### config.mk
export PLATFORM = asap7
export DESIGN_NAME = mem_port_arb
export DESIGN_NICKNAME = d
export VERILOG_FILES = /design/src/rtl/mem_port_arb_pkg.sv /design/src/rtl/mem_port_arb_starve.sv /design/src/rtl/mem_port_arb.sv
export SDC_FILE = /design/constraint.sdc
export NUM_CORES = 1
export LEC_CHECK = 0
export BUFFER_PORTS_ARGS = -buffer_cell BUFx2_ASAP7_75t_R
export CAP_MARGIN = 10
export CORE_ASPECT_RATIO = 0.8
export CORE_MARGIN = 1
export CORE_UTILIZATION = 37
export CORNER = BC
export DETAILED_ROUTE_END_ITERATION = 6
export GPL_TIMING_DRIVEN = 1
export PLACE_DENSITY = 0.78
export REMOVE_ABC_BUFFERS = 1
export SETUP_SLACK_MARGIN = 5.0
export SYNTH_ARGS = -nofsm -noshare
export SYNTH_HDL_FRONTEND = slang
export SYNTH_SLANG_ARGS = --single-unit
### constraint.sdc
# times in ps, capacitances in fF
create_clock -name iw_clk -period 161 [get_ports iw_clk]
set_input_delay 8.05 -clock iw_clk [delete_from_list [all_inputs] [get_ports iw_clk]]
set_output_delay 8.05 -clock iw_clk [all_outputs]
set_load 2 [all_outputs]
### src/rtl/mem_port_arb_pkg.sv
// mem_port_arb_pkg - shared definitions for the data-memory port arbiter.
//   SIZE_ADDR / HBIT_ADDR : data-path width (48-bit words and addresses)
//   ARB_IDLE / ARB_DATA   : DMA sequencer state encodings
//   MAX_WAIT_DEF          : default starvation limit before a forced MA bubble
//   dma_lat_t             : DMA request fields held from the address cycle
//                           into the data cycle
package mem_port_arb_pkg;

    localparam int SIZE_ADDR = 48;
    localparam int HBIT_ADDR = SIZE_ADDR - 1;

    localparam logic [0:0] ARB_IDLE = 1'b0;
    localparam logic [0:0] ARB_DATA = 1'b1;

    localparam int MAX_WAIT_DEF = 8;

    typedef struct packed {
        logic                 we;
        logic                 is48;
        logic                 port;
        logic [HBIT_ADDR:0]   wdata;
    } dma_lat_t;

endpackage

### src/rtl/mem_port_arb_starve.sv
// mem_arb_starve_ctr - saturating wait counter for a pending DMA request.
// Once the request has waited MAX_WAIT cycles, a registered one-cycle
// stall pulse is raised so the pipeline opens a bubble for the DMA.
//   clk, rst : clock, synchronous active-high reset
//   wait_en  : request pending in IDLE and not granted this cycle
//   clr      : request granted or withdrawn
//   stall    : one-cycle forced MA bubble
module mem_arb_starve_ctr #(
    parameter int MAX_WAIT = 8,
    parameter int WAIT_W   = 8
) (
    input  logic clk,
    input  logic rst,
    input  logic wait_en,
    input  logic clr,
    output logic stall
);

    logic [WAIT_W-1:0] cnt;

    always_ff @(posedge clk) begin
        if (rst) begin
            cnt   <= '0;
            stall <= 1'b0;
        end else begin
            // Raised on the edge where cnt reaches MAX_WAIT. The stalled cycle
            // always grants (request is held until gnt), which clears cnt, so
            // the pulse cannot repeat.
            stall <= wait_en && (cnt == WAIT_W'(MAX_WAIT - 1));
            if (clr)
                cnt <= '0;
            else if (wait_en && (cnt != WAIT_W'(MAX_WAIT)))
                cnt <= cnt + 1'b1;
        end
    end

endmodule

### src/rtl/mem_port_arb.sv
// mem_port_arb - sequences the dual-port data memory between the MA (address)
// and MO (data) stages and slots a DMA/debug requester into pipeline bubbles.
//   iw_clk, iw_rst            : clock, synchronous active-high reset
//   iw_ma_req, iw_mo_req      : pipeline stage accesses this cycle
//   ow_mem_mp                 : port used by MO (MA uses the other one)
//   ow_pipe_stall             : forced MA bubble for a starved DMA request
//   iw_dma_*                  : DMA request (held stable until ow_dma_gnt)
//   ow_dma_gnt/port_en/addr/we/wdata/is48 : DMA drive to the owned port
//   iw_mem_rdata              : per-port read data
//   ow_dma_rvalid/rdata       : DMA read return
//   ow_err                    : sticky, MO accessed during a DMA data cycle
// Optional: define AMBER_MEM_ARB_STATS_EN to add ow_stat_grants and
// ow_stat_forced wrapping event counters.
module mem_port_arb
    import mem_port_arb_pkg::*;
#(
    parameter int MAX_WAIT = MAX_WAIT_DEF,
    parameter int WAIT_W   = 8
) (
    input  logic                     iw_clk,
    input  logic                     iw_rst,
    input  logic                     iw_ma_req,
    input  logic                     iw_mo_req,
    output logic                     ow_mem_mp,
    output logic                     ow_pipe_stall,
    input  logic                     iw_dma_req,
    input  logic                     iw_dma_we,
    input  logic                     iw_dma_is48,
    input  logic [HBIT_ADDR:0]       iw_dma_addr,
    input  logic [HBIT_ADDR:0]       iw_dma_wdata,
    output logic                     ow_dma_gnt,
    output logic [1:0]               ow_dma_port_en,
    output logic [HBIT_ADDR:0]       ow_dma_addr,
    output logic                     ow_dma_we,
    output logic [HBIT_ADDR:0]       ow_dma_wdata,
    output logic                     ow_dma_is48,
    input  logic [1:0][HBIT_ADDR:0]  iw_mem_rdata,
    output logic                     ow_dma_rvalid,
    output logic [HBIT_ADDR:0]       ow_dma_rdata,
    output logic                     ow_err
`ifdef AMBER_MEM_ARB_STATS_EN
    ,
    output logic [31:0]              ow_stat_grants,
    output logic [15:0]              ow_stat_forced
`endif
);

    logic [0:0] state;
    dma_lat_t   lat;
    logic       go;
    logic       gnt_port;

    // MA always takes ~mp, so a DMA address cycle borrows that port; the
    // next cycle mp has toggled and the same port belongs to MO.
    assign gnt_port = ~ow_mem_mp;
    assign go       = (state == ARB_IDLE) && iw_dma_req && (!iw_ma_req || ow_pipe_stall);

    mem_arb_starve_ctr #(
        .MAX_WAIT (MAX_WAIT),
        .WAIT_W   (WAIT_W)
    ) u_starve (
        .clk     (iw_clk),
        .rst     (iw_rst),
        .wait_en ((state == ARB_IDLE) && iw_dma_req && !go),
        .clr     (go || !iw_dma_req),
        .stall   (ow_pipe_stall)
    );

    always_comb begin
        ow_dma_gnt     = go;
        ow_dma_port_en = 2'b00;
        ow_dma_addr    = '0;
        ow_dma_we      = 1'b0;
        ow_dma_wdata   = '0;
        ow_dma_is48    = 1'b0;
        if (go) begin
            ow_dma_port_en[gnt_port] = 1'b1;
            ow_dma_addr              = iw_dma_addr;
            ow_dma_is48              = iw_dma_is48;
        end else if (state == ARB_DATA) begin
            ow_dma_port_en[lat.port] = 1'b1;
            ow_dma_we                = lat.we;
            ow_dma_wdata             = lat.wdata;
            ow_dma_is48              = lat.is48;
        end
    end

    always_ff @(posedge iw_clk) begin
        if (iw_rst) begin
            ow_mem_mp     <= 1'b0;
            state         <= ARB_IDLE;
            lat           <= '0;
            ow_dma_rvalid <= 1'b0;
            ow_dma_rdata  <= '0;
            ow_err        <= 1'b0;
        end else begin
            ow_mem_mp     <= ~ow_mem_mp;
            ow_dma_rvalid <= 1'b0;
            case (state)
                ARB_IDLE: begin
                    if (go) begin
                        lat.we    <= iw_dma_we;
                        lat.is48  <= iw_dma_is48;
                        lat.port  <= gnt_port;
                        lat.wdata <= iw_dma_wdata;
                        state     <= ARB_DATA;
                    end
                end
                default: begin
                    // Request is not re-sampled here; the DMA may already
                    // have dropped it after gnt.
                    state <= ARB_IDLE;
                    if (!lat.we) begin
                        ow_dma_rdata  <= iw_mem_rdata[lat.port];
                        ow_dma_rvalid <= 1'b1;
                    end
                    if (iw_mo_req)
                        ow_err <= 1'b1;
                end
            endcase
        end
    end

`ifdef AMBER_MEM_ARB_STATS_EN
    always_ff @(posedge iw_clk) begin
        if (iw_rst) begin
            ow_stat_grants <= '0;
            ow_stat_forced <= '0;
        end else begin
            if (go)
                ow_stat_grants <= ow_stat_grants + 1'b1;
            if (ow_pipe_stall)
                ow_stat_forced <= ow_stat_forced + 1'b1;
        end
    end
`endif

endmodule

==> flow_summary.yaml, run 1 <==
final_layout:
  layout-drive-gt1-share_pct: 73.3
  area_delta_synth_final_pct: 86.1
  antenna_cells: 0
  design_area_um2: 156
  fillers: 766
  final_common_cell: "BUFx2"
  nNetsFinal: 1600
  final_core_util_pct: 70.4
  mostFrequentLayoutCells: "629 x BUFx2, 110 x DFFHQNx1, 105 x INVx1"
clocking:
  cts.path.max_buffers: 2
  clock_sinks: 112
  htreeDepth: 3
  cts_buffers: 9
  worstSkewPairLatency_ps: 53
  cts.clk_slew.worst_paths_ps: 32
  cts_root_buf: "BUFx4"
  cts_tree: "built"
grt:
  grt_pass1_vias: 8610
  track_usage_pct: 12.3
  grt-ovfl-total: 0
  grt_start_max_net_pins: 50
  grt_pass1_wl_mm: 4.57
die:
  ios: 352
  rows: 49
  die_h_um: 15.5
  core_um2: 221
  dieArea_um2: 291
  die_w_um: 18.8
  initial_core_util_pct: 37.8
power:
  ir_worst_vdd_uv: 6870
  power_frac_clock_pct: 24.3
  p_comb_share_pct: 31.3
  switching_share_pct: 32.3
  p_sw_mw: 0.866
  p_seq_share_pct: 44.4
  p_leak_nw: 108
  p_per_area_nw_per_um2: 17200
  p_int_mw: 1.81
drt:
  drc: 0
  wl_m2_mm: 1.08
  wirelength_mm: 3.54
  wl_per_cell_um: 2.35
  dr_wl_m3_mm: 1.81
  vias_per_cell: 6.46
  drt_iter0_markers: 212
  vias: 9717
  drtPass1Iterations: 4
  drt.antenna.violating_nets: 0
  wl_m4_um: 471
critical_path:
  critPathArrivalTime_ps: 209
  crit_path_max_fanout: 7
  cp-start-kind: "flip-flop"
  required_ps: 153
  critPathKind: "reg2out"
  cp-end-kind: "primary output"
logic_synthesis:
  yosysSeqAreaShare_pct: 39.0
  yosysUniqueCellTypes: 29
  synth_async_sr_flop_share_pct: 0
  syn_avg_cell_area_um2: 0.127
  synth_warnings: 1
  ys.flop_type: "DFFHQNx1"
  syn_inst: 661
  ys_ff_latch: 112
  syn_area_um2: 83.7
timing:
  period_share_pct: 135
  setup_viol: 208
  max_slew_margin_pct: 54.7
  finalHoldViolations: 0
  tightestPinTransition_ps: 145
  maxSlewViolCount: 0
  fmaxAchievable_mhz: 4610
  finClkSkew_ps: 4.48
  final.min_clock_period_ps: 217
  fin_ws_ps: -55.7
  rsz0062_at_grt: "yes"
job:
  drv_cap: 0
min_path:
  min_path_type: "in2reg"
place:
  place_area_um2: 113
  io_buffer_count: 351
  dp_slack_ps: -10.8
  dp_hpwl_mm: 1.84
  routabilityCongestion: 0.603
run_status:
  violations: "setup timing"
  status: "finished with violations"
per-stage QoR:
stage          cells  hold WS [ps]  power (mW)  TNS (ps)
2_1_floorplan    605          3.31        1.50    -52402
3_3_place_gp    1102          30.5        1.72      -217
3_5_place_dp    1102          30.6        1.72      -292
4_1_cts         1367         -19.9        2.53     -5887
5_1_grt         1504          1.50        2.74     -8827
6_report        1504          3.23        2.68     -7624
area by class of cell:
cell class / instances / area, um2 / area share, %
Clock buffer: 9 / 0.919 / 0.589
Clock inverter: 7 / 1.78 / 1.14
Inverter: 107 / 4.75 / 3.05
Multi-Input combinational cell: 387 / 45.8 / 29.4
Sequential cell: 112 / 32.7 / 21.0
Tap cell: 98 / 2.86 / 1.83
Timing Repair Buffer: 784 / 67.1 / 43.0
sequential cells by signal, indices dropped and copies added, names as in the netlist:
name            cells
lat                51
ow_dma_rdata       48
ow_dma_rvalid       1
ow_err              1
ow_mem_mp           1
state               1
u_starve.cnt        8
u_starve.stall      1
cells in the mapped netlist, drive strengths merged (2+ instances only):
cell type	number	area, um2
AND2	55	4.87
AND3	6	0.525
AND4	3	0.306
AO21	3	0.277
AOI211	49	8.57
BUF	56	4.71
DFFHQN	112	32.7
INV	107	4.71
NAND2	101	8.89
NOR2	50	4.37
OA21	2	0.204
OA211	99	11.5
OAI21	3	0.350
OR2	2	0.175
OR3	4	0.350
OR4	2	0.204
XOR2	2	0.321
routing by layer:
metal,vias up,share of wire (%),track usage [%]
M4,202,13,5.93
M6,0,0,0
M1,3637,-,-
M5,0,5.2,4.18
M3,882,51,25.1
M7,-,0,0
M2,4996,30,24.6
power by group through the flow:
stage	clock, mW	sequential, mW	combinational (mW)
after floorplan	0	1.23	0.269
final	0.652	1.19	0.839
after CTS	0.657	1.18	0.695
after detailed placement	0	1.21	0.513
after global placement	0	1.21	0.509
after global routing	0.687	1.19	0.863
worst max-delay path, stage by stage, from the launching register on:
cell      delay, ps
DFFHQNx2         51
NAND2x2           9
AO21x2           22
INVx3            11
BUFx6f           15
BUFx6f           14
AND2x2           17
BUFx3            13
path summary, 6_finish.rpt:
path | cells past startpoint | from | slack, ps | end
setup / recovery | 7 | state$_SDFF_PP0_ | -56 | ow_dma_addr[40]
hold / removal | 6 | iw_mem_rdata[58] | 3 | ow_dma_rdata[10]$_SDFFE_PP0P_
setup reg to reg | 10 | state$_SDFF_PP0_ | -42 | ow_dma_rdata[16]$_SDFFE_PP0P_
hold reg to reg | 1 | ow_dma_rdata[33]$_SDFFE_PP0P_ | 41 | ow_dma_rdata[33]$_SDFFE_PP0P_
repair_timing:
action	CTS	global route
setup buffers	11	12
hold endpoints to repair	106	82
endpoints found under the setup margin	168	210
gates resized for setup	160	110
pin swaps	7	16
hold buffers	229	117
cloned	10	11
kinds of logic (layout without fill, tap and decap cells):
group	count (synthesis)	count (layout)	share of synthesized area, %
and+or+nand+nor	225	226	23.9
buffers and inverters	163	907	11.3
AOI/OAI and AO/OA	159	159	25.5
DFF	112	112	39.0
xor gates and xnor gates	2	2	0.383
Power figures use the tool's default switching activity.
==> run 2, diff against run 1 <==
--- a/config.mk
+++ b/config.mk
@@ -14,5 +14,5 @@
 export DETAILED_ROUTE_END_ITERATION = 6
 export GPL_TIMING_DRIVEN = 1
-export PLACE_DENSITY = 0.78
+export PLACE_DENSITY = 0.76
 export REMOVE_ABC_BUFFERS = 1
 export SETUP_SLACK_MARGIN = 5.0
==> constraint.sdc (replaced) <==
# times in ps, capacitances in fF
create_clock -name iw_clk -period 260 [get_ports iw_clk]
set_input_delay 13 -clock iw_clk [delete_from_list [all_inputs] [get_ports iw_clk]]
set_output_delay 13 -clock iw_clk [all_outputs]
set_load 5 [all_outputs]
==> flow_summary.yaml, run 2 (synthesis results as in run 1) <==
power:
  p_leak_nw: 83.6
  power_mw: 1.61
  ir_worst_vdd_uv: 4030
  p_per_area_nw_per_um2: 11800
die:
  dieArea_um2: 291
  initial_core_util_pct: 37.8
  die_h_um: 15.5
  ios: 352
  core_um2: 221
  die_w_um: 18.8
  rows: 49
place:
  io_buffer_count: 351
  place_area_um2: 109
  dp_slack_ps: 38.2
  dp_hpwl_mm: 1.72
  routabilityCongestion: 0.630
final_layout:
  design_area_um2: 136
  largest_reg_flops: 51
  final_core_util_pct: 61.6
  fillers: 968
  multi_input_area_um2: 41.6
  antenna_cells: 0
  nNetsFinal: 1515
  top_regs: "lat: 51 flops, ow_dma_rdata: 48 flops, u_starve.cnt: 8 flops"
  layout-drive-gt1-share_pct: 66.8
  final_common_cell: "BUFx2"
  area_delta_synth_final_pct: 63.0
  mostFrequentLayoutCells: "689 x BUFx2, 110 x DFFHQNx1, 105 x INVx1"
  top_register: "lat"
  ff_latch_area_um2: 32.7
min_path:
  holdCritStartpoint: "iw_rst"
  hold_depth: 3
  min_path_type: "in2reg"
  hold_end: "ow_dma_rvalid$_SDFF_PP0_"
critical_path:
  crit_path_max_fanout: 50
  cp-end-kind: "primary output"
  critPathKind: "reg2out"
  required_ps: 247
  reg2reg_slack_ps: 17
  critPathArrivalTime_ps: 238
  cp-start-kind: "flip-flop"
  r2r_end: "lat[28]$_SDFFE_PP0P_"
  r2r-start: "state$_SDFF_PP0_"
  ff2ff_path_depth: 6
timing:
  fmaxAchievable_mhz: 3990
  finalHoldViolations: 0
  tightestPinTransition_ps: 210
  finClkSkew_ps: 5.19
  maxSlewViolCount: 0
  max_slew_margin_pct: 34.3
  setup_viol: 0
  hold_ws_ps: 1.58
  period_share_pct: 96.4
  fin_ws_ps: 9.24
  final.min_clock_period_ps: 251
drt:
  wl_per_cell_um: 2.03
  wirelength_mm: 2.88
  vias_per_cell: 6.32
  vias: 8963
  drt.antenna.violating_nets: 0
  drt_iter0_markers: 265
  drc: 0
  drtPass1Iterations: 4
clocking:
  htreeDepth: 3
  cts_tree: "built"
  cts_root_buf: "BUFx4"
  cts_buffers: 9
  cts.clk_slew.worst_paths_ps: 28
  worstSkewPairLatency_ps: 53
  clock_sinks: 112
  cts.path.max_buffers: 2
run_status:
  status: "finished clean"
grt:
  track_usage_pct: 10.6
  grt_start_max_net_pins: 103
  grt_pass1_vias: 8167
  grt_pass1_wl_mm: 4.00
  grt-ovfl-total: 0
job:
  drv_cap: 0
run 2: timing repair:
item / 4_1_cts / 5_1_grt
hold buffers: 220 / 118
setup buffers: 0 / 1
pin swaps: 0 / 0
resized for setup: 1 / 0
hold endpoints to repair: 105 / 54
endpoints found under the setup margin: 38 / 64
run 2: per-stage QoR:
stage / cells / setup TNS [ps]
final: 1419 / 0
after global routing: 1419 / -0.529
after CTS: 1300 / 0
after detailed placement: 1064 / 0
after global placement: 1064 / 0
after floorplan: 605 / -33743
run 2: worst max-delay path by stage:
stage	from	to
floorplan	state$_SDFF_PP0_	ow_dma_port_en[0]
detailed placement	state$_SDFF_PP0_	u_starve.cnt[1]$_SDFFE_PP0P_
global placement	state$_SDFF_PP0_	u_starve.cnt[1]$_SDFFE_PP0P_
finish	state$_SDFF_PP0_	ow_dma_wdata[44]
global route	state$_SDFF_PP0_	ow_dma_wdata[44]
CTS	state$_SDFF_PP0_	ow_dma_port_en[1]
run 2: layout make-up:
| class | count | share of cell area [%] |
|---|---|---|
| multi-input combinational | 386 | 30.5 |
| inverter | 107 | 3.46 |
| timing repair buffer | 700 | 37.9 |
| clock buffer | 10 | 0.994 |
| sequential | 112 | 24.0 |
| tap | 98 | 2.09 |
| clock inverter | 6 | 1.07 |
run 2: where the power goes:
group | total, mW | internal, mW | switching [mW]
clock | 0.434 | 0.166 | 0.269
combinational | 0.454 | 0.242 | 0.212
sequential | 0.726 | 0.694 | 0.0320
run 2: worst max-delay path, stage by stage (launching register included):
cell      delay (ps)
DFFHQNx2          51
BUFx3             64
NOR2x1            28
BUFx2             27
run 2: per-layer routing:
metal	vias up	track usage [%]	wire, um
M3	753	20.3	1370
M6	0	0	0
M7	-	0	0
M1	3466	-	-
M2	4552	20.9	906
M4	192	6.29	421
M5	0	4.64	183
==> run 3, diff against run 2 <==
- GPL_TIMING_DRIVEN: 1 -> 0
- SLEW_MARGIN: not set -> 0
==> flow_summary.yaml, run 3 (synthesis results as in run 1) <==
run_status:
  status: "finished clean"
critical_path:
  cp-start-kind: "input pin"
  critPathArrivalTime_ps: 302
  cp-end-kind: "flip-flop"
  required_ps: 302
  critPathKind: "in2reg"
  crit_path_max_fanout: 56
place:
  io_buffer_count: 351
  routabilityCongestion: 0.626
  dp_hpwl_mm: 1.71
  dp_slack_ps: -134
drt:
  drc: 0
  drt.antenna.violating_nets: 0
  wirelength_mm: 2.76
  wl_per_cell_um: 1.99
  drtPass1Iterations: 4
  drt_iter0_markers: 147
  vias: 8745
  vias_per_cell: 6.29
die:
  die_h_um: 15.5
  die_w_um: 18.8
  initial_core_util_pct: 37.8
  dieArea_um2: 291
  core_um2: 221
  rows: 49
  ios: 352
timing:
  setup_viol: 0
  fmaxAchievable_mhz: 3850
  fin_tns_setup_ps: 0
  maxSlewViolCount: 0
  rsz0062_at_grt: "yes"
  finalHoldViolations: 0
  period_share_pct: 100
  final.min_clock_period_ps: 260
  finClkSkew_ps: 4.80
  tightestPinTransition_ps: 227
  max_slew_margin_pct: 29.2
  hold_ws_ps: 1.26
  fin_ws_ps: 0.0697
final_layout:
  top_regs: "lat: 51 flops, ow_dma_rdata: 48 flops, u_starve.cnt: 8 flops"
  multi_input_area_um2: 42.0
  nNetsFinal: 1486
  layout-drive-gt1-share_pct: 66.1
  fillers: 953
  final_core_util_pct: 61.5
  top_register: "lat"
  area_delta_synth_final_pct: 62.6
  antenna_cells: 0
  final_common_cell: "BUFx2"
  largest_reg_flops: 51
  mostFrequentLayoutCells: "656 x BUFx2, 110 x DFFHQNx1, 104 x INVx1"
  ff_latch_area_um2: 32.7
power:
  power_mw: 1.59
  p_leak_nw: 85.4
  p_per_area_nw_per_um2: 11700
  ir_worst_vdd_uv: 3800
clocking:
  cts_buffers: 9
  worstSkewPairLatency_ps: 52
  cts_root_buf: "BUFx4"
  htreeDepth: 3
  cts.clk_slew.worst_paths_ps: 25
  cts_tree: "built"
  clock_sinks: 112
  cts.path.max_buffers: 2
grt:
  grt-ovfl-total: 0
  grt_pass1_vias: 8019
  grt_pass1_wl_mm: 4.00
  grt_start_max_net_pins: 57
  track_usage_pct: 10.6
min_path:
  min_path_type: "in2reg"
job:
  drv_cap: 0
## run 3: cell types whose count changed in the layout (fill, tap and decap cells not counted), moves of 2 or more
cell	delta
AND2x2	-3
INVx8	-2
BUFx6f	-2
BUFx16f	+7
AND2x4	+3
BUFx2	-33
## run 3: area by class of cell
type                    instances  area share, %
repair buffers                670           37.3
multi-input cells             387           30.8
flip-flops and latches        112           24.0
inverters                     107           3.76
well taps                      98           2.10
clock buffers                  11           1.05
clock inverters                 5          0.900
## run 3: worst paths after layout
check	startpoint	endpoint	slack, ps	cells past startpoint
worst max-delay path	iw_rst	u_starve.cnt[1]$_SDFFE_PP0P_	0.07	4
worst min-delay path	iw_mem_rdata[68]	ow_dma_rdata[20]$_SDFFE_PP0P_	1	5
worst max register to register	state$_SDFF_PP0_	ow_dma_rdata[39]$_SDFFE_PP0P_	28	7
worst min register to register	ow_dma_rdata[20]$_SDFFE_PP0P_	ow_dma_rdata[20]$_SDFFE_PP0P_	41	1
## run 3: routing by layer
metal  wire length, um  track usage [%]  share of wire, %  up-vias
M5                 147             3.87               5.3        4
M3                1300             20.1                47      722
M2                 893             21.9                32     4438
M6                   0                0                 0        2
M1                   -                -                 -     3410
M7                   0                0                 0        -
M4                 424             6.26                15      169
## run 3: what timing repair did
item,4_1_cts,5_1_grt
setup buffers,2,4
endpoints found under the hold margin,105,36
setup endpoints to repair,113,64
resized for setup,15,7
hold buffers,220,85
pin swaps,1,3
gates cloned,1,1
## run 3: worst max-delay path: stages
cell	delay, ps
BUFx2	68
INVx2	101
AND3x1	49
AND3x1	23
## run 3: report_power, final
part	switching, mW	internal, mW
Combinational	0.209	0.243
Clock	0.253	0.162
Sequential	0.0347	0.694
Total	0.496	1.10
## run 3: stage by stage
step | area (um2) | instances
after detailed placement | 110 | 1061
final | 136 | 1390
after floorplan | 79.0 | 605
after global placement | 107 | 1054
after CTS | 129 | 1300
after global routing | 136 | 1390
